File: src/rtl/link_table_queue_ctrl_pkg.sv
// Shared definitions for the linked-list queue controller: read FSM states,
// default geometry and the bit layout of the combined data/link RAM read word.
package link_table_queue_ctrl_pkg;

    localparam int DEF_DATA_WIDTH        = 8;
    localparam int DEF_ADDR_PAGE_NUM_LOG = 4;

    typedef enum logic [1:0] {
        RD_IDLE  = 2'd0,
        RD_FETCH = 2'd1,
        RD_LOAD  = 2'd2,
        RD_VALID = 2'd3
    } rd_state_e;

    // Read word layout is {eop, data, next}, next pointer in the low bits.
    localparam int RAM_NEXT_LSB = 0;

    function automatic int ram_data_lsb(input int aw);
        return aw;
    endfunction

    function automatic int ram_eop_bit(input int aw, input int dw);
        return aw + dw;
    endfunction

endpackage

File: src/rtl/link_table_queue_ctrl_if.sv
// Write and read word streams of the queue controller (valid/ready on both sides).
interface link_table_queue_ctrl_if #(
    parameter int DATA_WIDTH = 8
);
    logic                  wr_valid;
    logic [DATA_WIDTH-1:0] wr_data;
    logic                  wr_eop;
    logic                  wr_ready;

    logic                  rd_valid;
    logic [DATA_WIDTH-1:0] rd_data;
    logic                  rd_sop;
    logic                  rd_eop;
    logic                  rd_ready;

    modport master (
        output wr_valid, wr_data, wr_eop,
        input  wr_ready,
        input  rd_valid, rd_data, rd_sop, rd_eop,
        output rd_ready
    );

    modport slave (
        input  wr_valid, wr_data, wr_eop,
        output wr_ready,
        output rd_valid, rd_data, rd_sop, rd_eop,
        input  rd_ready
    );
endinterface

File: src/rtl/link_table_rd_walker.sv
// Read side of the queue: walks the list from head, holds the current word for the
// consumer and tracks the successor pointer, including links written while in flight.
module link_table_rd_walker
    import link_table_queue_ctrl_pkg::*;
#(
    parameter int DATA_WIDTH        = DEF_DATA_WIDTH,
    parameter int ADDR_PAGE_NUM_LOG = DEF_ADDR_PAGE_NUM_LOG
) (
    input  logic                                      clk,
    input  logic                                      rst_n,
    input  logic [ADDR_PAGE_NUM_LOG:0]                word_cnt,
    input  logic                                      wr_fire,
    input  logic [ADDR_PAGE_NUM_LOG-1:0]              head,
    input  logic                                      link_wr_en,
    input  logic [ADDR_PAGE_NUM_LOG-1:0]              link_wr_addr,
    input  logic [ADDR_PAGE_NUM_LOG-1:0]              link_wr_data,
    output logic                                      ram_rd_en,
    output logic [ADDR_PAGE_NUM_LOG-1:0]              ram_rd_addr,
    input  logic [DATA_WIDTH+ADDR_PAGE_NUM_LOG:0]     ram_rd_data,
    output logic                                      rd_valid,
    output logic [DATA_WIDTH-1:0]                     rd_data,
    output logic                                      rd_sop,
    output logic                                      rd_eop,
    input  logic                                      rd_ready,
    output logic                                      rd_fire,
    output logic [ADDR_PAGE_NUM_LOG-1:0]              head_nxt
);
    localparam int DW       = DATA_WIDTH;
    localparam int AW       = ADDR_PAGE_NUM_LOG;
    localparam int CW2      = AW + 2;
    localparam int DATA_LSB = ram_data_lsb(AW);
    localparam int EOP_BIT  = ram_eop_bit(AW, DW);

    rd_state_e      state_q, state_d;
    logic [DW-1:0]  rd_data_q, rd_data_d;
    logic           rd_eop_q, rd_eop_d;
    logic [AW-1:0]  next_ptr_q, next_ptr_d;
    logic           byp_q, byp_d;
    logic           sop_q, sop_d;
    logic           link_hit;
    logic [CW2-1:0] cnt_after;

    assign link_hit  = link_wr_en && (link_wr_addr == head);
    assign rd_fire   = (state_q == RD_VALID) && rd_ready;
    assign cnt_after = {1'b0, word_cnt} + CW2'(wr_fire) - CW2'(1'b1);
    // A link written to the current head this cycle wins over the stored successor.
    assign head_nxt  = link_hit ? link_wr_data : next_ptr_q;

    always_comb begin
        // NOTE: every output of this block gets a default first, so no path infers a latch.
        state_d     = state_q;
        rd_data_d   = rd_data_q;
        rd_eop_d    = rd_eop_q;
        next_ptr_d  = next_ptr_q;
        byp_d       = byp_q;
        sop_d       = sop_q;
        ram_rd_en   = 1'b0;
        ram_rd_addr = '0;
        unique case (state_q)
            RD_IDLE: begin
                if (word_cnt != '0) state_d = RD_FETCH;
            end
            RD_FETCH: begin
                ram_rd_en   = 1'b1;
                ram_rd_addr = head;
                // The RAM returns the pre-write link, so remember a link landing now.
                byp_d       = link_hit;
                if (link_hit) next_ptr_d = link_wr_data;
                state_d     = RD_LOAD;
            end
            RD_LOAD: begin
                rd_data_d = ram_rd_data[DATA_LSB +: DW];
                rd_eop_d  = ram_rd_data[EOP_BIT];
                if (link_hit)   next_ptr_d = link_wr_data;
                else if (!byp_q) next_ptr_d = ram_rd_data[RAM_NEXT_LSB +: AW];
                state_d   = RD_VALID;
            end
            RD_VALID: begin
                if (link_hit) next_ptr_d = link_wr_data;
                if (rd_fire) begin
                    sop_d   = rd_eop_q;
                    state_d = (cnt_after != '0) ? RD_FETCH : RD_IDLE;
                end
            end
            default: state_d = RD_IDLE;
        endcase
    end

    // NOTE: state registers use non-blocking assignments so all flops update together.
    always_ff @(posedge clk or negedge rst_n) begin
        if (!rst_n) begin
            state_q    <= RD_IDLE;
            rd_data_q  <= '0;
            rd_eop_q   <= 1'b0;
            next_ptr_q <= '0;
            byp_q      <= 1'b0;
            sop_q      <= 1'b1;
        end else begin
            state_q    <= state_d;
            rd_data_q  <= rd_data_d;
            rd_eop_q   <= rd_eop_d;
            next_ptr_q <= next_ptr_d;
            byp_q      <= byp_d;
            sop_q      <= sop_d;
        end
    end

    assign rd_valid = (state_q == RD_VALID);
    assign rd_data  = rd_data_q;
    assign rd_eop   = rd_eop_q;
    // The start-of-packet flag idles high; it is only shown alongside a valid word.
    assign rd_sop   = rd_valid & sop_q;

endmodule

File: src/rtl/link_table_queue_ctrl.sv
// Single-queue linked-list packet store sequencer: the writer takes one free page per
// word and links it behind the tail; the read walker streams words out from head.
module link_table_queue_ctrl
    import link_table_queue_ctrl_pkg::*;
#(
    parameter int DATA_WIDTH        = DEF_DATA_WIDTH,
    parameter int ADDR_PAGE_NUM_LOG = DEF_ADDR_PAGE_NUM_LOG
) (
    input  logic                                  clk,
    input  logic                                  rst_n,
    link_table_queue_ctrl_if.slave                stream,
    output logic                                  free_table_read_req,
    input  logic [ADDR_PAGE_NUM_LOG-1:0]          free_table_read_addr,
    input  logic                                  free_table_empty,
    output logic                                  free_table_write_req,
    output logic [ADDR_PAGE_NUM_LOG-1:0]          free_table_write_addr,
    output logic                                  ram_wr_en,
    output logic [ADDR_PAGE_NUM_LOG-1:0]          ram_wr_addr,
    output logic [DATA_WIDTH:0]                   ram_wr_data,
    output logic                                  link_wr_en,
    output logic [ADDR_PAGE_NUM_LOG-1:0]          link_wr_addr,
    output logic [ADDR_PAGE_NUM_LOG-1:0]          link_wr_data,
    output logic                                  ram_rd_en,
    output logic [ADDR_PAGE_NUM_LOG-1:0]          ram_rd_addr,
    input  logic [DATA_WIDTH+ADDR_PAGE_NUM_LOG:0] ram_rd_data,
    output logic [ADDR_PAGE_NUM_LOG:0]            word_cnt,
    output logic [ADDR_PAGE_NUM_LOG:0]            pkt_cnt
);
    localparam int DW = DATA_WIDTH;
    localparam int AW = ADDR_PAGE_NUM_LOG;
    localparam int CW = AW + 1;

    logic          wr_fire, rd_fire, rd_eop_w;
    logic          rd_valid_w, rd_sop_w;
    logic [DW-1:0] rd_data_w;
    logic [AW-1:0] head_q, head_d, tail_q, tail_d, head_nxt;
    logic [CW-1:0] word_cnt_q, word_cnt_d, pkt_cnt_q, pkt_cnt_d, word_cnt_eff;

    assign stream.wr_ready = ~free_table_empty;
    assign wr_fire         = stream.wr_valid & ~free_table_empty;
    // Occupancy as seen by the writer once a same-cycle read has left.
    assign word_cnt_eff    = word_cnt_q - CW'(rd_fire);

    assign free_table_read_req   = wr_fire;
    assign free_table_write_req  = rd_fire;
    assign free_table_write_addr = rd_fire ? head_q : '0;

    assign ram_wr_en    = wr_fire;
    assign ram_wr_addr  = wr_fire ? free_table_read_addr : '0;
    assign ram_wr_data  = wr_fire ? {stream.wr_eop, stream.wr_data} : '0;

    // A word entering an (effectively) empty queue becomes head; otherwise it hangs off tail.
    assign link_wr_en   = wr_fire && (word_cnt_eff != '0);
    assign link_wr_addr = link_wr_en ? tail_q : '0;
    assign link_wr_data = link_wr_en ? free_table_read_addr : '0;

    always_comb begin
        head_d     = head_q;
        tail_d     = tail_q;
        word_cnt_d = word_cnt_q + CW'(wr_fire) - CW'(rd_fire);
        pkt_cnt_d  = pkt_cnt_q + CW'(wr_fire & stream.wr_eop) - CW'(rd_fire & rd_eop_w);
        if (rd_fire) head_d = head_nxt;
        if (wr_fire) begin
            tail_d = free_table_read_addr;
            if (word_cnt_eff == '0) head_d = free_table_read_addr;
        end
    end

    always_ff @(posedge clk or negedge rst_n) begin
        if (!rst_n) begin
            head_q     <= '0;
            tail_q     <= '0;
            word_cnt_q <= '0;
            pkt_cnt_q  <= '0;
        end else begin
            head_q     <= head_d;
            tail_q     <= tail_d;
            word_cnt_q <= word_cnt_d;
            pkt_cnt_q  <= pkt_cnt_d;
        end
    end

    link_table_rd_walker #(
        .DATA_WIDTH        (DW),
        .ADDR_PAGE_NUM_LOG (AW)
    ) u_rd_walker (
        .clk          (clk),
        .rst_n        (rst_n),
        .word_cnt     (word_cnt_q),
        .wr_fire      (wr_fire),
        .head         (head_q),
        .link_wr_en   (link_wr_en),
        .link_wr_addr (link_wr_addr),
        .link_wr_data (link_wr_data),
        .ram_rd_en    (ram_rd_en),
        .ram_rd_addr  (ram_rd_addr),
        .ram_rd_data  (ram_rd_data),
        .rd_valid     (rd_valid_w),
        .rd_data      (rd_data_w),
        .rd_sop       (rd_sop_w),
        .rd_eop       (rd_eop_w),
        .rd_ready     (stream.rd_ready),
        .rd_fire      (rd_fire),
        .head_nxt     (head_nxt)
    );

    assign stream.rd_valid = rd_valid_w;
    assign stream.rd_data  = rd_data_w;
    assign stream.rd_sop   = rd_sop_w;
    assign stream.rd_eop   = rd_eop_w;

    assign word_cnt = word_cnt_q;
    assign pkt_cnt  = pkt_cnt_q;

endmodule

File: src/flat_wrapper.sv
// flat-port wrapper written by rule: the top's interface ports become plain ports
module link_table_queue_ctrl_flat import link_table_queue_ctrl_pkg::*;
#(
    parameter int DATA_WIDTH        = DEF_DATA_WIDTH,
    parameter int ADDR_PAGE_NUM_LOG = DEF_ADDR_PAGE_NUM_LOG
)
  (clk, rst_n, free_table_read_req, free_table_read_addr, free_table_empty, free_table_write_req, free_table_write_addr, ram_wr_en, ram_wr_addr, ram_wr_data, link_wr_en, link_wr_addr, link_wr_data, ram_rd_en, ram_rd_addr, ram_rd_data, word_cnt, pkt_cnt, stream_wr_valid, stream_wr_data, stream_wr_eop, stream_wr_ready, stream_rd_valid, stream_rd_data, stream_rd_sop, stream_rd_eop, stream_rd_ready);
  link_table_queue_ctrl_if #(.DATA_WIDTH(DATA_WIDTH)) stream_i ();
  input  logic clk;
  input  logic rst_n;
  output logic free_table_read_req;
  input  logic [ADDR_PAGE_NUM_LOG-1:0] free_table_read_addr;
  input  logic free_table_empty;
  output logic free_table_write_req;
  output logic [ADDR_PAGE_NUM_LOG-1:0] free_table_write_addr;
  output logic ram_wr_en;
  output logic [ADDR_PAGE_NUM_LOG-1:0] ram_wr_addr;
  output logic [DATA_WIDTH:0] ram_wr_data;
  output logic link_wr_en;
  output logic [ADDR_PAGE_NUM_LOG-1:0] link_wr_addr;
  output logic [ADDR_PAGE_NUM_LOG-1:0] link_wr_data;
  output logic ram_rd_en;
  output logic [ADDR_PAGE_NUM_LOG-1:0] ram_rd_addr;
  input  logic [DATA_WIDTH+ADDR_PAGE_NUM_LOG:0] ram_rd_data;
  output logic [ADDR_PAGE_NUM_LOG:0] word_cnt;
  output logic [ADDR_PAGE_NUM_LOG:0] pkt_cnt;
  input wire logic [$bits(stream_i.wr_valid)-1:0] stream_wr_valid;
  input wire logic [$bits(stream_i.wr_data)-1:0] stream_wr_data;
  input wire logic [$bits(stream_i.wr_eop)-1:0] stream_wr_eop;
  output wire logic [$bits(stream_i.wr_ready)-1:0] stream_wr_ready;
  output wire logic [$bits(stream_i.rd_valid)-1:0] stream_rd_valid;
  output wire logic [$bits(stream_i.rd_data)-1:0] stream_rd_data;
  output wire logic [$bits(stream_i.rd_sop)-1:0] stream_rd_sop;
  output wire logic [$bits(stream_i.rd_eop)-1:0] stream_rd_eop;
  input wire logic [$bits(stream_i.rd_ready)-1:0] stream_rd_ready;
  assign stream_i.wr_valid = stream_wr_valid;
  assign stream_i.wr_data = stream_wr_data;
  assign stream_i.wr_eop = stream_wr_eop;
  assign stream_wr_ready = stream_i.wr_ready;
  assign stream_rd_valid = stream_i.rd_valid;
  assign stream_rd_data = stream_i.rd_data;
  assign stream_rd_sop = stream_i.rd_sop;
  assign stream_rd_eop = stream_i.rd_eop;
  assign stream_i.rd_ready = stream_rd_ready;
  link_table_queue_ctrl #(.DATA_WIDTH(DATA_WIDTH), .ADDR_PAGE_NUM_LOG(ADDR_PAGE_NUM_LOG)) u_core (.clk(clk), .rst_n(rst_n), .stream(stream_i), .free_table_read_req(free_table_read_req), .free_table_read_addr(free_table_read_addr), .free_table_empty(free_table_empty), .free_table_write_req(free_table_write_req), .free_table_write_addr(free_table_write_addr), .ram_wr_en(ram_wr_en), .ram_wr_addr(ram_wr_addr), .ram_wr_data(ram_wr_data), .link_wr_en(link_wr_en), .link_wr_addr(link_wr_addr), .link_wr_data(link_wr_data), .ram_rd_en(ram_rd_en), .ram_rd_addr(ram_rd_addr), .ram_rd_data(ram_rd_data), .word_cnt(word_cnt), .pkt_cnt(pkt_cnt));
endmodule
File: config.mk
export PLATFORM = ihp-sg13g2
export DESIGN_NAME = link_table_queue_ctrl_flat
export DESIGN_NICKNAME = d
export VERILOG_FILES = /design/src/rtl/link_table_queue_ctrl_pkg.sv /design/src/rtl/link_table_queue_ctrl_if.sv /design/src/rtl/link_table_rd_walker.sv /design/src/rtl/link_table_queue_ctrl.sv /design/src/flat_wrapper.sv
export SDC_FILE = /design/constraint.sdc
export NUM_CORES = 1
export LEC_CHECK = 0
export ABC_AREA = 1
export CORE_MARGIN = 25
export CORE_UTILIZATION = 34
export CTS_BUF_LIST = sg13g2_buf_8 sg13g2_buf_16
export CTS_CLUSTER_DIAMETER = 200
export DETAILED_ROUTE_END_ITERATION = 8
export DONT_BUFFER_PORTS = 1
export GPL_TIMING_DRIVEN = 1
export PLACE_DENSITY_LB_ADDON = 0.2
export SETUP_SLACK_MARGIN = 0.5
export SLEW_MARGIN = 20
export SYNTH_ARGS = -nofsm -noshare
export SYNTH_HDL_FRONTEND = slang
export SYNTH_SLANG_ARGS = --single-unit
File: constraint.sdc
create_clock -name clk -period 2.3 [get_ports clk]
set_input_delay 0.115 -clock clk [delete_from_list [all_inputs] [get_ports clk]]
set_output_delay 0.115 -clock clk [all_outputs]
set_load 0.02 [all_outputs]
After elaboration in Yosys (flattened, before gate mapping). Cells that the tools add are included.

Register bits: 35. Latch bits: 0. Memory bits (writable): 0. ROM bits: 0. Input bits: 31. Output and inout port bits: 56. Logic and storage cells: 60. Memories kept: 0.

Add/subtract/negate cells: 7. Multiply operators: 0. Div/mod/pow operators: 0. $lt $le $gt $ge: 0. Equality and inequality tests: 7. Shift operators: 0. Multiplexer cells: 18. Bitwise gates (word level): 5. Reductions and logical operators: 13.

Operators with widths (number): $mux 4 (11); $reduce_bool 5->1 (2); $sub 5x1->5 (2); $mux 9 (1); $pmux 2 s4 (1); $pmux 4 s2 (1); $add 5x1->6 (1); $reduce_and 2->1 (3); $reduce_bool 6->1 (1); $sub 6x1->6 const B (1); $add 5x1->5 (1); $add 5x5->5 (1); $logic_not 5->1 (1); $sub 5x5->5 (1); $and 1x1->1 (4); $eq 2x2->1 const B (2); $eq 4x4->1 (1); $mux 2 (2); $logic_and 1x1->1 (3); $ne 3x3->1 const B (1); $eq 2x1->1 const B (1); $logic_not 2->1 (1); $mux 1 (2); $ne 2x1->1 const B (1); 4 further kinds (4).

Longest topological paths before layout. Gate-level depths: netlist of the first run.

Depth in word-level cells: 12. Mapped depth: 12. Gate-level depth less buffers: 12.

By module. Synthesis of the first run repeated with hierarchy kept, for this count alone.

Cell total of the unflattened synthesis: 270. Area, all modules: 3741.2 um^2.

By module, submodules not included: link_table_queue_ctrl (times used 1, cells each 160, area an instance 2042.9 um^2, seq. area each 881.8 um^2); link_table_rd_walker (times used 1, cells each 110, area an instance 1698.3 um^2, seq. area each 832.8 um^2).

Worst setup path before layout of the first run. No wires, ideal clock.

Path kind: reg2reg. From: register u_core.u_rd_walker.state_q[0]. To: register u_core.head_q[1]. Setup time: 0.119 ns. Arrival time: 1.029 ns. Required time: 2.181 ns. Slack: 1.152 ns. Cell stages (with the launch flop): 12. Path buffers: 0. Period minus slack after synthesis: 1.148 ns. Path through: dfrbpq_1 > nand2_2 > nor2_2 > nand2_1 > nand2_1 > nand2_2 > inv_1 > nor2_1 > nand2_1 > nand3_1 > nand2_1 > nand2_1.

Elaborated cells between the ends (all ways): 14. Classes of those cells: 1 x add/sub; 2 x eq/ne; 6 x mux; 5 x reduce/logical.

RTL lines: from (decl) (RTL line link_table_rd_walker.sv:34) `rd_state_e state_q, state_d;`; from (signal assigned) (RTL line link_table_rd_walker.sv:99) `state_q <= state_d;`; $eq 2x2->1 * (RTL line link_table_rd_walker.sv:44) `assign rd_fire = (state_q == RD_VALID) && rd_ready;`; $logic_and 1x1->1 * (RTL line link_table_rd_walker.sv:44); named net free_table_write_req (RTL line flat_wrapper.sv:14) `output logic free_table_write_req;`; $sub 5x1->5 * (RTL line link_table_queue_ctrl.sv:42) `assign word_cnt_eff = word_cnt_q - CW'(rd_fire);`; $reduce_bool 5->1 * (RTL line link_table_queue_ctrl.sv:53) `assign link_wr_en = wr_fire && (word_cnt_eff != '0);`; $logic_and 1x1->1 * (RTL line link_table_queue_ctrl.sv:53); $mux 4 * (RTL line link_table_queue_ctrl.sv:55) `assign link_wr_data = link_wr_en ? free_table_read_addr : '0;`; named net link_wr_data[1] (RTL line flat_wrapper.sv:21) `output logic [ADDR_PAGE_NUM_LOG-1:0] link_wr_data;`; $mux 4 *; $mux 4 * (RTL line link_table_queue_ctrl.sv:62) `if (rd_fire) head_d = head_nxt;`; $mux 4 (RTL line link_table_queue_ctrl.sv:65) `if (word_cnt_eff == '0) head_d = free_table_read_addr;`; $mux 4 * (RTL line link_table_queue_ctrl.sv:63) `if (wr_fire) begin`; named net u_core.head_d[1] (RTL line link_table_queue_ctrl.sv:36) `logic [AW-1:0] head_q, head_d, tail_q, tail_d, head_nxt;`; to (signal assigned) (RTL line link_table_queue_ctrl.sv:71) `head_q <= '0;`; to (signal assigned) (RTL line link_table_queue_ctrl.sv:76) `head_q <= head_d;`; to (decl) (RTL line link_table_queue_ctrl.sv:36).

The timed path passes the listed nets; every way through them passes the cells marked *. A chain may end at the register's enable or synchronous reset.

Final worst setup path of the first run.
From: register u_core.word_cnt_q[1], in the netlist u_core.word_cnt[1]. To: register u_core.head_q[0].

Word-level cells in the longest chain between the ends: 10. Elaborated cells between the ends (all ways): 12. Classes of those cells: 1 x add/sub; 1 x eq/ne; 6 x mux; 4 x reduce/logical.

Ends and longest elaborated chain: from (decl) (RTL line link_table_queue_ctrl.sv:37) `logic [CW-1:0] word_cnt_q, word_cnt_d, pkt_cnt_q, pkt_cnt_d, word_cnt_eff;`; from (signal assigned) (RTL line link_table_queue_ctrl.sv:78) `word_cnt_q <= word_cnt_d;`; $sub 5x1->5 * (RTL line link_table_queue_ctrl.sv:42); $reduce_bool 5->1 (RTL line link_table_queue_ctrl.sv:53); $logic_and 1x1->1 (RTL line link_table_queue_ctrl.sv:53); $mux 4 (RTL line link_table_queue_ctrl.sv:54) `assign link_wr_addr = link_wr_en ? tail_q : '0;`; $eq 4x4->1 (RTL line link_table_rd_walker.sv:43) `assign link_hit = link_wr_en && (link_wr_addr == head);`; $logic_and 1x1->1 (RTL line link_table_rd_walker.sv:43); $mux 4; $mux 4 (RTL line link_table_queue_ctrl.sv:62); $mux 4 (RTL line link_table_queue_ctrl.sv:65); $mux 4 * (RTL line link_table_queue_ctrl.sv:63); named net u_core.head_d[0] (RTL line link_table_queue_ctrl.sv:36).

Marks and branches as above.

==> results.sh, run 1 <==
export IMPL_status="complete, no violations"
export IMPL_ant_nets=0
export IMPL_fin_hold_ws_ns=0.0435
export IMPL_r2r_cells=10
export IMPL_cts_resized=0
export IMPL_h_tree_depth=3
export IMPL_hpwlAfterDp_mm=6.95
export IMPL_drive_gt1_frac=0.106
export IMPL_cpMaxStageDelayCell="dfrbpq_1"
export IMPL_hp_class="primary input to asynchronous set/reset pin"
export IMPL_place_gp_congestion=0.610
export IMPL_grt_pass1_vias=1608
export IMPL_fin_ws_ns=0.897
export IMPL_start_kind="flop"
export IMPL_leakagePower_uw=0.403
export IMPL_syn_nets=279
export IMPL_fin_skew_ns=0.00200
export IMPL_critical_path_required_ns=2.35
export IMPL_fin_tns_setup_ns=0
export IMPL_grt_use_metal3=0.0830
export IMPL_drt_iter0_markers=97
export IMPL_layout_commonest_cell="nand2_1"
export IMPL_netlist_area_mm2=0.00362
export IMPL_max_freq_mhz=713
export IMPL_taps=0
export IMPL_num_io_pins=87
export IMPL_wl_metal4_um=127
export IMPL_metal2_length_mm=4.33
export IMPL_core_mm2=0.0101
export IMPL_rsz0062_at_grt="no"
export IMPL_critical_path_arrival_ns=1.45
export IMPL_clk_latency_ns=0.17
export IMPL_grt_use_total=0.0501
export IMPL_postCtsHoldBufs=0
export IMPL_hold_viol_final=0
export IMPL_cts_setup_buffers=0
export IMPL_port_buffers=0
export IMPL_post_route_period_util=0.610
export IMPL_initial_utilization=0.359
export IMPL_grt_busiest_layer="Metal2"
export IMPL_cts_root_buf="buf_8"
export IMPL_cts_tree="built"
export IMPL_rows=26
export IMPL_drv_slew=0
export IMPL_dp_slack_ns=0.774
export IMPL_syn_area_per_cell_um2=14.6
export IMPL_ys_ff_latch=35
export IMPL_critPathMaxStageDelay_ns=0.28
export IMPL_relSlewSlack=0.837
export IMPL_p_per_area_mw_per_mm2=692
export IMPL_dieHeight_um=153
export IMPL_clockBufferDepth=2
export IMPL_drc=0
export IMPL_vdd_drop_max_uv=5480
export IMPL_grt_pass1_wl_mm=12.3
export IMPL_path_class="flop to flop"
export IMPL_yosysSeqAreaShare=0.474
export IMPL_via_count=1551
export IMPL_vias_per_cell=5.88
export IMPL_layout_common_cells="52 x nand2_1, 36 x inv_1, 35 x dfrbpq_1"
export IMPL_worstSetupEndpointType="flop"
export IMPL_ff2ff_setup_slack_ns=0.90
export IMPL_setup_viol=0
export IMPL_worstPathCellList="inv_1, nand3_1, nor2_1, nand2_2, nand3_1, buf_1, nand2_1, nand2_1, nand2_1, a21oi_1"
export IMPL_dr_pass1_iters=4
export IMPL_wl_per_cell_um=32.4
export IMPL_dr_wl_metal3_mm=4.10
export IMPL_drv_fanout=0
export IMPL_synthCells=248
export IMPL_grt_max_degree=36
export IMPL_r2r_start="u_core.word_cnt[1]"
export IMPL_yosysWarningCount=1
export IMPL_fp_dieW_um=153
export IMPL_cts_buffers=9
export IMPL_dieArea_mm2=0.0235
export IMPL_nNetsFinal=292
export IMPL_area_delta_synth_final_pct=6.47
export IMPL_r2r_end="u_core.head_q[0]"
export IMPL_grt_use_metal2=0.121
export IMPL_grt_antenna_before_repair=0
export IMPL_clkSinkCount=35
export IMPL_n_antenna_cell=0
export IMPL_routed_wl_mm=8.55
export IMPL_overflow=0
export IMPL_tightest_slew_ns=0.408
export IMPL_clkSlewWorstSetupHoldPaths_ns=0.03
export IMPL_post_synth_num_cell_types=24
export IMPL_maxCapViolCount=0
export IMPL_worstPathMaxFanout=6
export IMPL_final_util=0.382
export IMPL_period_minus_slack_ns=1.40
export IMPL_cp_common_cell="nand2_1"
export IMPL_use_metal4=0
export IMPL_p_total_uw=2670
## cells by family after synthesis
kind of cell / share of synthesized area
flops: 0.474
buf+inv: 0.0692
mux: 0.0451
compound gates: 0.0516
xor+xnor: 0.0762
simple gates: 0.284
## worst max path at each step
stage / end / from / slack (ns)
after floorplan: u_core.head_q[1] / u_core.u_rd_walker.state_q[0] / 1.15
after global placement: u_core.head_q[2] / free_table_empty / 0.77
after detailed placement: u_core.head_q[3] / free_table_empty / 0.77
after CTS: ram_rd_addr[1] / u_core.u_rd_walker.state_q[0] / 0.83
after global routing: u_core.head_q[2] / u_core.word_cnt[1] / 0.71
final: u_core.head_q[0] / u_core.word_cnt[1] / 0.90
## area by class of cell
class                   count  area, um2
repair buffers              7       50.8
multi-input cells         174       1650
clock buffers               9        212
fillers                   665       6240
clock inverters             5       27.2
inverters                  34        194
flip-flops and latches     35       1710
## cells in the mapped netlist (all sizes together)
library cell | number | area share
nand2 | 63 | 0.14
dfrbpq | 35 | 0.47
inv | 34 | 0.054
nor2 | 33 | 0.067
xnor2 | 15 | 0.060
nand3 | 13 | 0.033
a21oi | 11 | 0.029
nor2b | 11 | 0.029
mux2 | 9 | 0.045
o21ai | 9 | 0.023
buf | 5 | 0.016
nand2b | 4 | 0.013
xor2 | 4 | 0.016
nor3 | 1 | 0.0025
nor4 | 1 | 0.0030
## flip-flops by register name (all words and copies together) (netlist names)
signal                         flops
u_core.u_rd_walker.rd_data         8
u_core.pkt_cnt                     5
u_core.word_cnt                    5
u_core.head_q                      4
u_core.tail_q                      4
u_core.u_rd_walker.next_ptr_q      4
u_core.u_rd_walker.state_q         2
u_core.u_rd_walker.byp_q           1
u_core.u_rd_walker.rd_eop          1
u_core.u_rd_walker.sop_q           1
## per-stage QoR
step / cells / cell area, um2
5_1_grt: 264 / 3850
3_5_place_dp: 250 / 3610
3_3_place_gp: 250 / 3610
4_1_cts: 264 / 3850
2_1_floorplan: 248 / 3620
6_report: 264 / 3850
## report_power, final
part           internal, uW  switching (uW)
Clock                   293             178
Combinational           325             415
Sequential             1200             255
## worst max-delay path: cells and delay by family, from the launching register on
family,cells,cell delay [ns]
AND/OR/NAND/NOR,7,0.68
flip-flops,1,0.28
buffers and inverters,2,0.25
AO/OA/AOI/OAI,1,0.07
## per-layer routing
layer	part of all wire	vias to the layer above
Metal1	-	827
Metal2	0.51	705
Metal3	0.48	19
Metal4	0.015	0
Metal5	0	-
No activity file was read; power rests on OpenSTA's default activity.
==> run 2, diff against run 1 <==
==> constraint.sdc (replaced) <==
create_clock -name clk -period 1.4 [get_ports clk]
set_input_delay 0.07 -clock clk [delete_from_list [all_inputs] [get_ports clk]]
set_output_delay 0.07 -clock clk [all_outputs]
set_load 0.02 [all_outputs]
==> run 2 against run 1 <==
Effect of this change:
- die area unchanged
- sequential power grew 61%
- global-route usage about the same
- combinational power increased by 120%
- non-clock buffer count up 41
- final cell count is 16% higher
- clock skew is essentially flat
- critical path type unchanged
- critical endpoint is now u_core.head_q[1]
==> results.sh, run 2 (synthesis gave the netlist of run 1 again) <==
export IMPL_post_route_period_util=0.784
export IMPL_period_minus_slack_ns=1.10
export IMPL_vias_per_cell=5.27
export IMPL_hpwlAfterDp_mm=6.98
export IMPL_port_buffers=0
export IMPL_worstSetupEndpointType="flop"
export IMPL_drt_iter0_markers=70
export IMPL_rows=26
export IMPL_clkSinkCount=35
export IMPL_grt_pass1_wl_mm=12.4
export IMPL_ant_nets=0
export IMPL_status="complete, no violations"
export IMPL_critical_path_arrival_ns=1.15
export IMPL_p_sw_frac=0.320
export IMPL_hold_viol_final=0
export IMPL_fp_dieW_um=153
export IMPL_taps=0
export IMPL_area_delta_synth_final_pct=25.3
export IMPL_place_gp_congestion=0.551
export IMPL_p_switching_uw=1530
export IMPL_drive_gt1_frac=0.316
export IMPL_clockBufferDepth=2
export IMPL_intPower_uw=3240
export IMPL_drv_fanout=0
export IMPL_register_area_mm2=0.00172
export IMPL_maxCapViolCount=0
export IMPL_leakagePower_uw=0.371
export IMPL_r2r_cells=12
export IMPL_largest_reg_flops=8
export IMPL_setup_viol=0
export IMPL_nNetsFinal=333
export IMPL_cts_buffers=9
export IMPL_max_freq_mhz=912
export IMPL_core_mm2=0.0101
export IMPL_grt_antenna_before_repair=0
export IMPL_grt_use_total=0.0498
export IMPL_dieArea_mm2=0.0235
export IMPL_rsz0062_at_grt="yes"
export IMPL_n_antenna_cell=0
export IMPL_vdd_drop_max_uv=14700
export IMPL_h_tree_depth=3
export IMPL_clkSlewWorstSetupHoldPaths_ns=0.03
export IMPL_power_share_sequential=0.488
export IMPL_fin_skew_ns=0.00217
export IMPL_drc=0
export IMPL_drv_slew=0
export IMPL_fin_tns_setup_ns=0
export IMPL_relSlewSlack=0.865
export IMPL_power_frac_clock=0.164
export IMPL_worstPathMaxFanout=5
export IMPL_overflow=0
export IMPL_wl_per_cell_um=28.5
export IMPL_fillers=637
export IMPL_dr_pass1_iters=4
export IMPL_dieHeight_um=153
export IMPL_cts_root_buf="buf_8"
export IMPL_num_io_pins=87
export IMPL_cts_tree="built"
export IMPL_fin_hold_ws_ns=0.00329
export IMPL_pwr_share_comb=0.349
export IMPL_layout_commonest_cell="inv_1"
export IMPL_via_count=1618
export IMPL_layout_common_cells="34 x inv_1, 33 x nand2_1, 30 x nand2_2, 30 x dfrbpq_1, 29 x buf_1"
export IMPL_path_class="flop to flop"
export IMPL_hp_class="primary input to asynchronous set/reset pin"
export IMPL_grt_max_degree=36
export IMPL_tightest_slew_ns=0.339
export IMPL_initial_utilization=0.359
export IMPL_routed_wl_mm=8.76
export IMPL_clk_latency_ns=0.17
export IMPL_multi_input_area_mm2=0.00182
export IMPL_critical_path_required_ns=1.46
export IMPL_start_kind="flop"
export IMPL_grt_pass1_vias=1666
export IMPL_p_per_area_mw_per_mm2=1050
-- run 2: cell types whose count changed in the layout (fill, tap and decap cells not counted), sizes merged --
| cell | delta |
|---|---|
| buf | +39 |
| dlygate4sd3 | +2 |
| inv | +2 |
-- run 2: through the flow --
step	total power (uW)	utilization	cell area (um2)	cells	setup slack [ns]
after floorplan	3350	-	3640	248	0.295
after global placement	3700	0.373	3760	267	0.227
after detailed placement	3700	0.373	3760	267	0.211
after CTS	4660	0.427	4310	297	0.312
after global routing	5050	0.449	4530	307	0.227
final	4770	0.449	4530	307	0.303
-- run 2: final timing paths --
kind | startpoint | endpoint | slack, ns
max in group asynchronous | rst_n | u_core.pkt_cnt[2] | 0.98
min in group clk | ram_rd_data[7] | u_core.u_rd_walker.rd_data[3] | 0.03
min reg2reg | u_core.u_rd_walker.sop_q | u_core.u_rd_walker.sop_q | 0.29
max reg2reg | u_core.u_rd_walker.state_q[0] | u_core.head_q[1] | 0.30
min | rst_n | u_core.pkt_cnt[3] | 0.003
max | u_core.u_rd_walker.state_q[0] | u_core.head_q[1] | 0.30
-- run 2: power groups by stage --
| stage | Combinational [uW] | Clock [uW] | Sequential (uW) |
|---|---|---|---|
| final | 1660 | 780 | 2330 |
| after global routing | 1830 | 848 | 2380 |
| after CTS | 1520 | 795 | 2340 |
| after detailed placement | 1360 | 0 | 2340 |
| after global placement | 1360 | 0 | 2330 |
| after floorplan | 1030 | 0 | 2320 |
-- run 2: final cells by class --
class,count,share of cell area
multi-input cells,174,0.401
flip-flops and latches,35,0.380
repair buffers,48,0.118
clock buffers,9,0.0468
inverters,34,0.0452
clock inverters,7,0.00840
-- run 2: critical path, cell delays in order, from the launching register on --
cell	delay [ns]
dfrbpq_2	0.21
nand2_2	0.07
nor2_2	0.13
nand2_2	0.07
nand2_2	0.04
nand2_2	0.06
buf_4	0.09
inv_4	0.04
nor2_2	0.04
nand2_1	0.05
nand3_1	0.10
nand2_1	0.05
nand2_1	0.04
-- run 2: routing by layer --
layer / GRT usage / wire length [um] / vias to the layer above
Metal3: 0.0783 / 3810 / 10
Metal1: - / - / 908
Metal5: 0 / 0 / -
Metal4: 0 / 56 / 0
Metal2: 0.126 / 4890 / 700
-- run 2: what timing repair did --
| item | CTS | global route |
|---|---|---|
| hold endpoints to repair | 1 | 2 |
| setup buffers | 13 | 9 |
| hold buffers | 1 | 1 |
| endpoints found under the setup margin | 44 | 45 |
| pin swaps | 5 | 12 |
| gates resized for setup | 40 | 27 |
==> run 3, diff against run 2 <==
--- a/config.mk
+++ b/config.mk
@@ -5,7 +5,7 @@
 export SDC_FILE = /design/constraint.sdc
 export NUM_CORES = 1
 export LEC_CHECK = 0
-export ABC_AREA = 1
+export ABC_AREA = 0
 export CORE_MARGIN = 25
 export CORE_UTILIZATION = 34
 export CTS_BUF_LIST = sg13g2_buf_8 sg13g2_buf_16
==> constraint.sdc (replaced) <==
create_clock -name clk -period 1.1 [get_ports clk]
set_input_delay 0.055 -clock clk [delete_from_list [all_inputs] [get_ports clk]]
set_output_delay 0.055 -clock clk [all_outputs]
set_load 0.02 [all_outputs]
==> run 3 against run 2 <==
Effect of this change:
- sequential cell count is the same
- clock power grew 28%
- synthesized cell count shrank 22%
- largest power group unchanged
- register-to-register slack lost 0.50 ns
- the run now ends with hold timing, setup timing unresolved
- sequential power grew 26%
- maximum frequency shrank 16%
- wire length grew 9.2%
- worst setup slack lost 0.50 ns
==> results.sh, run 3 <==
export IMPL_fin_skew_ns=0.00438
export IMPL_wl_metal4_um=89
export IMPL_n_antenna_cell=0
export IMPL_synth_main_ff_cell="dfrbpq_1"
export IMPL_routed_wl_mm=9.57
export IMPL_grt_use_total=0.0564
export IMPL_clkSinkCount=35
export IMPL_r2r_cells=9
export IMPL_hold_viol_final=27
export IMPL_period_minus_slack_ns=1.30
export IMPL_clkSlewWorstSetupHoldPaths_ns=0.03
export IMPL_fin_tns_setup_ns=-2.87
export IMPL_hpwlAfterDp_mm=6.97
export IMPL_start_kind="flop"
export IMPL_clk_latency_ns=0.17
export IMPL_r2r_end="u_core.head_q[2]"
export IMPL_multi_input_area_mm2=0.00165
export IMPL_post_place_cells=234
export IMPL_syn_nets=225
export IMPL_crit_buf_inv=3
export IMPL_r2r_start="u_core.u_rd_walker.state_q[0]"
export IMPL_overflow=0
export IMPL_leakagePower_uw=0.311
export IMPL_place_area_mm2=0.00367
export IMPL_ant_nets=0
export IMPL_rows=25
export IMPL_synthCells=194
export IMPL_nNetsFinal=314
export IMPL_drt_iter0_markers=100
export IMPL_layout_common_cells="34 x buf_1, 29 x buf_8, 28 x dfrbpq_1"
export IMPL_grt_busiest_layer="Metal2"
export IMPL_port_buffers=0
export IMPL_use_metal4=0
export IMPL_drv_slew=0
export IMPL_clockBufferDepth=2
export IMPL_setup_viol=28
export IMPL_dieHeight_um=149
export IMPL_register_area_mm2=0.00173
export IMPL_tightest_slew_ns=0.228
export IMPL_cpMaxStageDelayCell="dfrbpq_2"
export IMPL_cts_root_buf="buf_8"
export IMPL_yosysMostFrequentCell="dfrbpq_1"
export IMPL_hp_class="primary input to asynchronous set/reset pin"
export IMPL_yosysTopAreaCellShare=0.511
export IMPL_grt_pass1_wl_mm=13.3
export IMPL_num_io_pins=87
export IMPL_grt_use_metal2=0.145
export IMPL_metal2_length_mm=5.45
export IMPL_stdcell_area_mm2=0.00524
export IMPL_yosysWarningCount=1
export IMPL_syn_area_per_cell_um2=17.3
export IMPL_worstPathMaxFanout=4
export IMPL_critical_path_required_ns=1.13
export IMPL_area_delta_synth_final_pct=56.2
export IMPL_drive_gt1_frac=0.413
export IMPL_core_mm2=0.00934
export IMPL_ys_ff_latch=35
export IMPL_p_per_area_mw_per_mm2=1280
export IMPL_cp_common_cell="o21ai_1"
export IMPL_maxCapViolCount=0
export IMPL_fin_hold_ws_ns=-0.0121
export IMPL_cts_tree="built"
export IMPL_fp_dieW_um=149
export IMPL_post_synth_num_cell_types=29
export IMPL_path_class="flop to flop"
export IMPL_ff2ff_setup_slack_ns=-0.20
export IMPL_dieArea_mm2=0.0223
export IMPL_initial_utilization=0.359
export IMPL_post_route_period_util=1.18
export IMPL_status="finished, violations left"
export IMPL_violations="hold timing, setup timing"
export IMPL_final_util=0.561
export IMPL_fillers=497
export IMPL_muxShareOfSynthArea=0.0757
export IMPL_grt_max_degree=32
export IMPL_max_freq_mhz=769
export IMPL_synthXorXnorAreaFrac=0.0692
export IMPL_grt_pass1_vias=1665
export IMPL_worstPathCellList="nand3_1, buf_1, inv_2, nor2_2, o21ai_1, buf_1, o21ai_1, o21ai_1, a22oi_1"
export IMPL_worstSetupEndpointType="flop"
export IMPL_drc=0
export IMPL_path_delay_family="compound AO/OA/AOI/OAI gates"
export IMPL_relSlewSlack=0.909
export IMPL_grt_antenna_before_repair=0
export IMPL_synth_simple_area_share=0.193
export IMPL_taps=0
export IMPL_yosysSeqAreaShare=0.511
export IMPL_dr_pass1_iters=4
export IMPL_synth_comb_area_leader="simple AND/OR/NAND/NOR gates"
export IMPL_synth_commonest_cells="35 x dfrbpq_1, 27 x and2_1, 18 x o21ai_1"
export IMPL_h_tree_depth=3
export IMPL_critPathMaxStageDelay_ns=0.19
export IMPL_synth_area_top_cells="dfrbpq_1 51%, mux2_1 7.6%, and2_1 7.3%, o21ai_1 4.9%, xnor2_1 4.3%"
export IMPL_vdd_drop_max_uv=8010
export IMPL_largest_reg_flops=8
export IMPL_via_count=1676
export IMPL_netlist_area_mm2=0.00335
export IMPL_layout_commonest_cell="buf_1"
export IMPL_rsz0062_at_grt="yes"
export IMPL_crit_path_start="u_core.u_rd_walker.state_q[0]"
export IMPL_place_gp_congestion=0.523
export IMPL_vias_per_cell=5.82
export IMPL_critical_path_arrival_ns=1.33
export IMPL_instances_no_fill=288
export IMPL_grt_use_metal3=0.0873
export IMPL_drv_fanout=0
export IMPL_synth_area_leader_cell="dfrbpq_1"
export IMPL_wl_per_cell_um=33.2
export IMPL_synth_compound_area_frac=0.104
export IMPL_cts_buffers=9
export IMPL_dr_wl_metal3_mm=4.03
export IMPL_fin_ws_ns=-0.200
[run 3: cell count changes in the layout (fill, tap and decap cells not counted), sizes merged, moves of 6 or more]
cell,delta
and2,+27
buf,+33
inv,-18
nand2,-55
nand3,-11
nor2,-24
nor2b,-6
o21ai,+9
[run 3: final cells by class]
cell class / instances / area share
clock inverter: 7 / 0.00727
multi-input combinational: 136 / 0.315
inverter: 16 / 0.0228
sequential: 35 / 0.330
timing repair buffer: 85 / 0.285
clock buffer: 9 / 0.0405
[run 3: through the flow]
step	power [uW]	worst slack, ns
after floorplan	4090	-0.122
after global placement	4550	-0.124
after detailed placement	4600	-0.154
after CTS	6070	-0.116
after global routing	7070	-0.305
final	6730	-0.200
[run 3: cell families after synthesis]
logic type,count (synthesis)
flops,35
xor+xnor,16
buf+inv,23
compound gates,35
simple gates,71
mux,14
[run 3: report_power, final]
part / internal [uW] / total (uW) / switching (uW)
sequential: 2530 / 2930 / 395
clock: 619 / 999 / 380
combinational: 1630 / 2810 / 1170
[run 3: timing repair]
| action | in CTS | in global routing |
|---|---|---|
| hold buffers | 1 | 5 |
| endpoints found under the setup margin | 67 | 72 |
| resized for setup | 79 | 55 |
| setup buffers | 16 | 16 |
| pin swaps | 25 | 18 |
| cloned | 0 | 0 |
| hold endpoints to repair | 5 | 7 |
[run 3: routing by layer]
layer / part of all wire / vias up
Metal2: 0.57 / 786
Metal5: 0 / -
Metal1: - / 862
Metal3: 0.42 / 28
Metal4: 0.0093 / 0
[run 3: worst max-delay path by stage]
stage / cells after the start / endpoint
floorplan: 8 / u_core.u_rd_walker.next_ptr_q[0]
global placement: 6 / u_core.u_rd_walker.next_ptr_q[0]
detailed placement: 6 / u_core.u_rd_walker.next_ptr_q[0]
CTS: 6 / u_core.u_rd_walker.next_ptr_q[2]
global route: 9 / u_core.head_q[0]
finish: 9 / u_core.head_q[2]
[run 3: worst register-to-register path, stage by stage (launching register included)]
cell and delay [ns]:
dfrbpq_2 0.19, nand3_1 0.14, buf_1 0.11, inv_2 0.05
nor2_2 0.05, o21ai_1 0.16, buf_1 0.12, o21ai_1 0.12
o21ai_1 0.14, a22oi_1 0.09
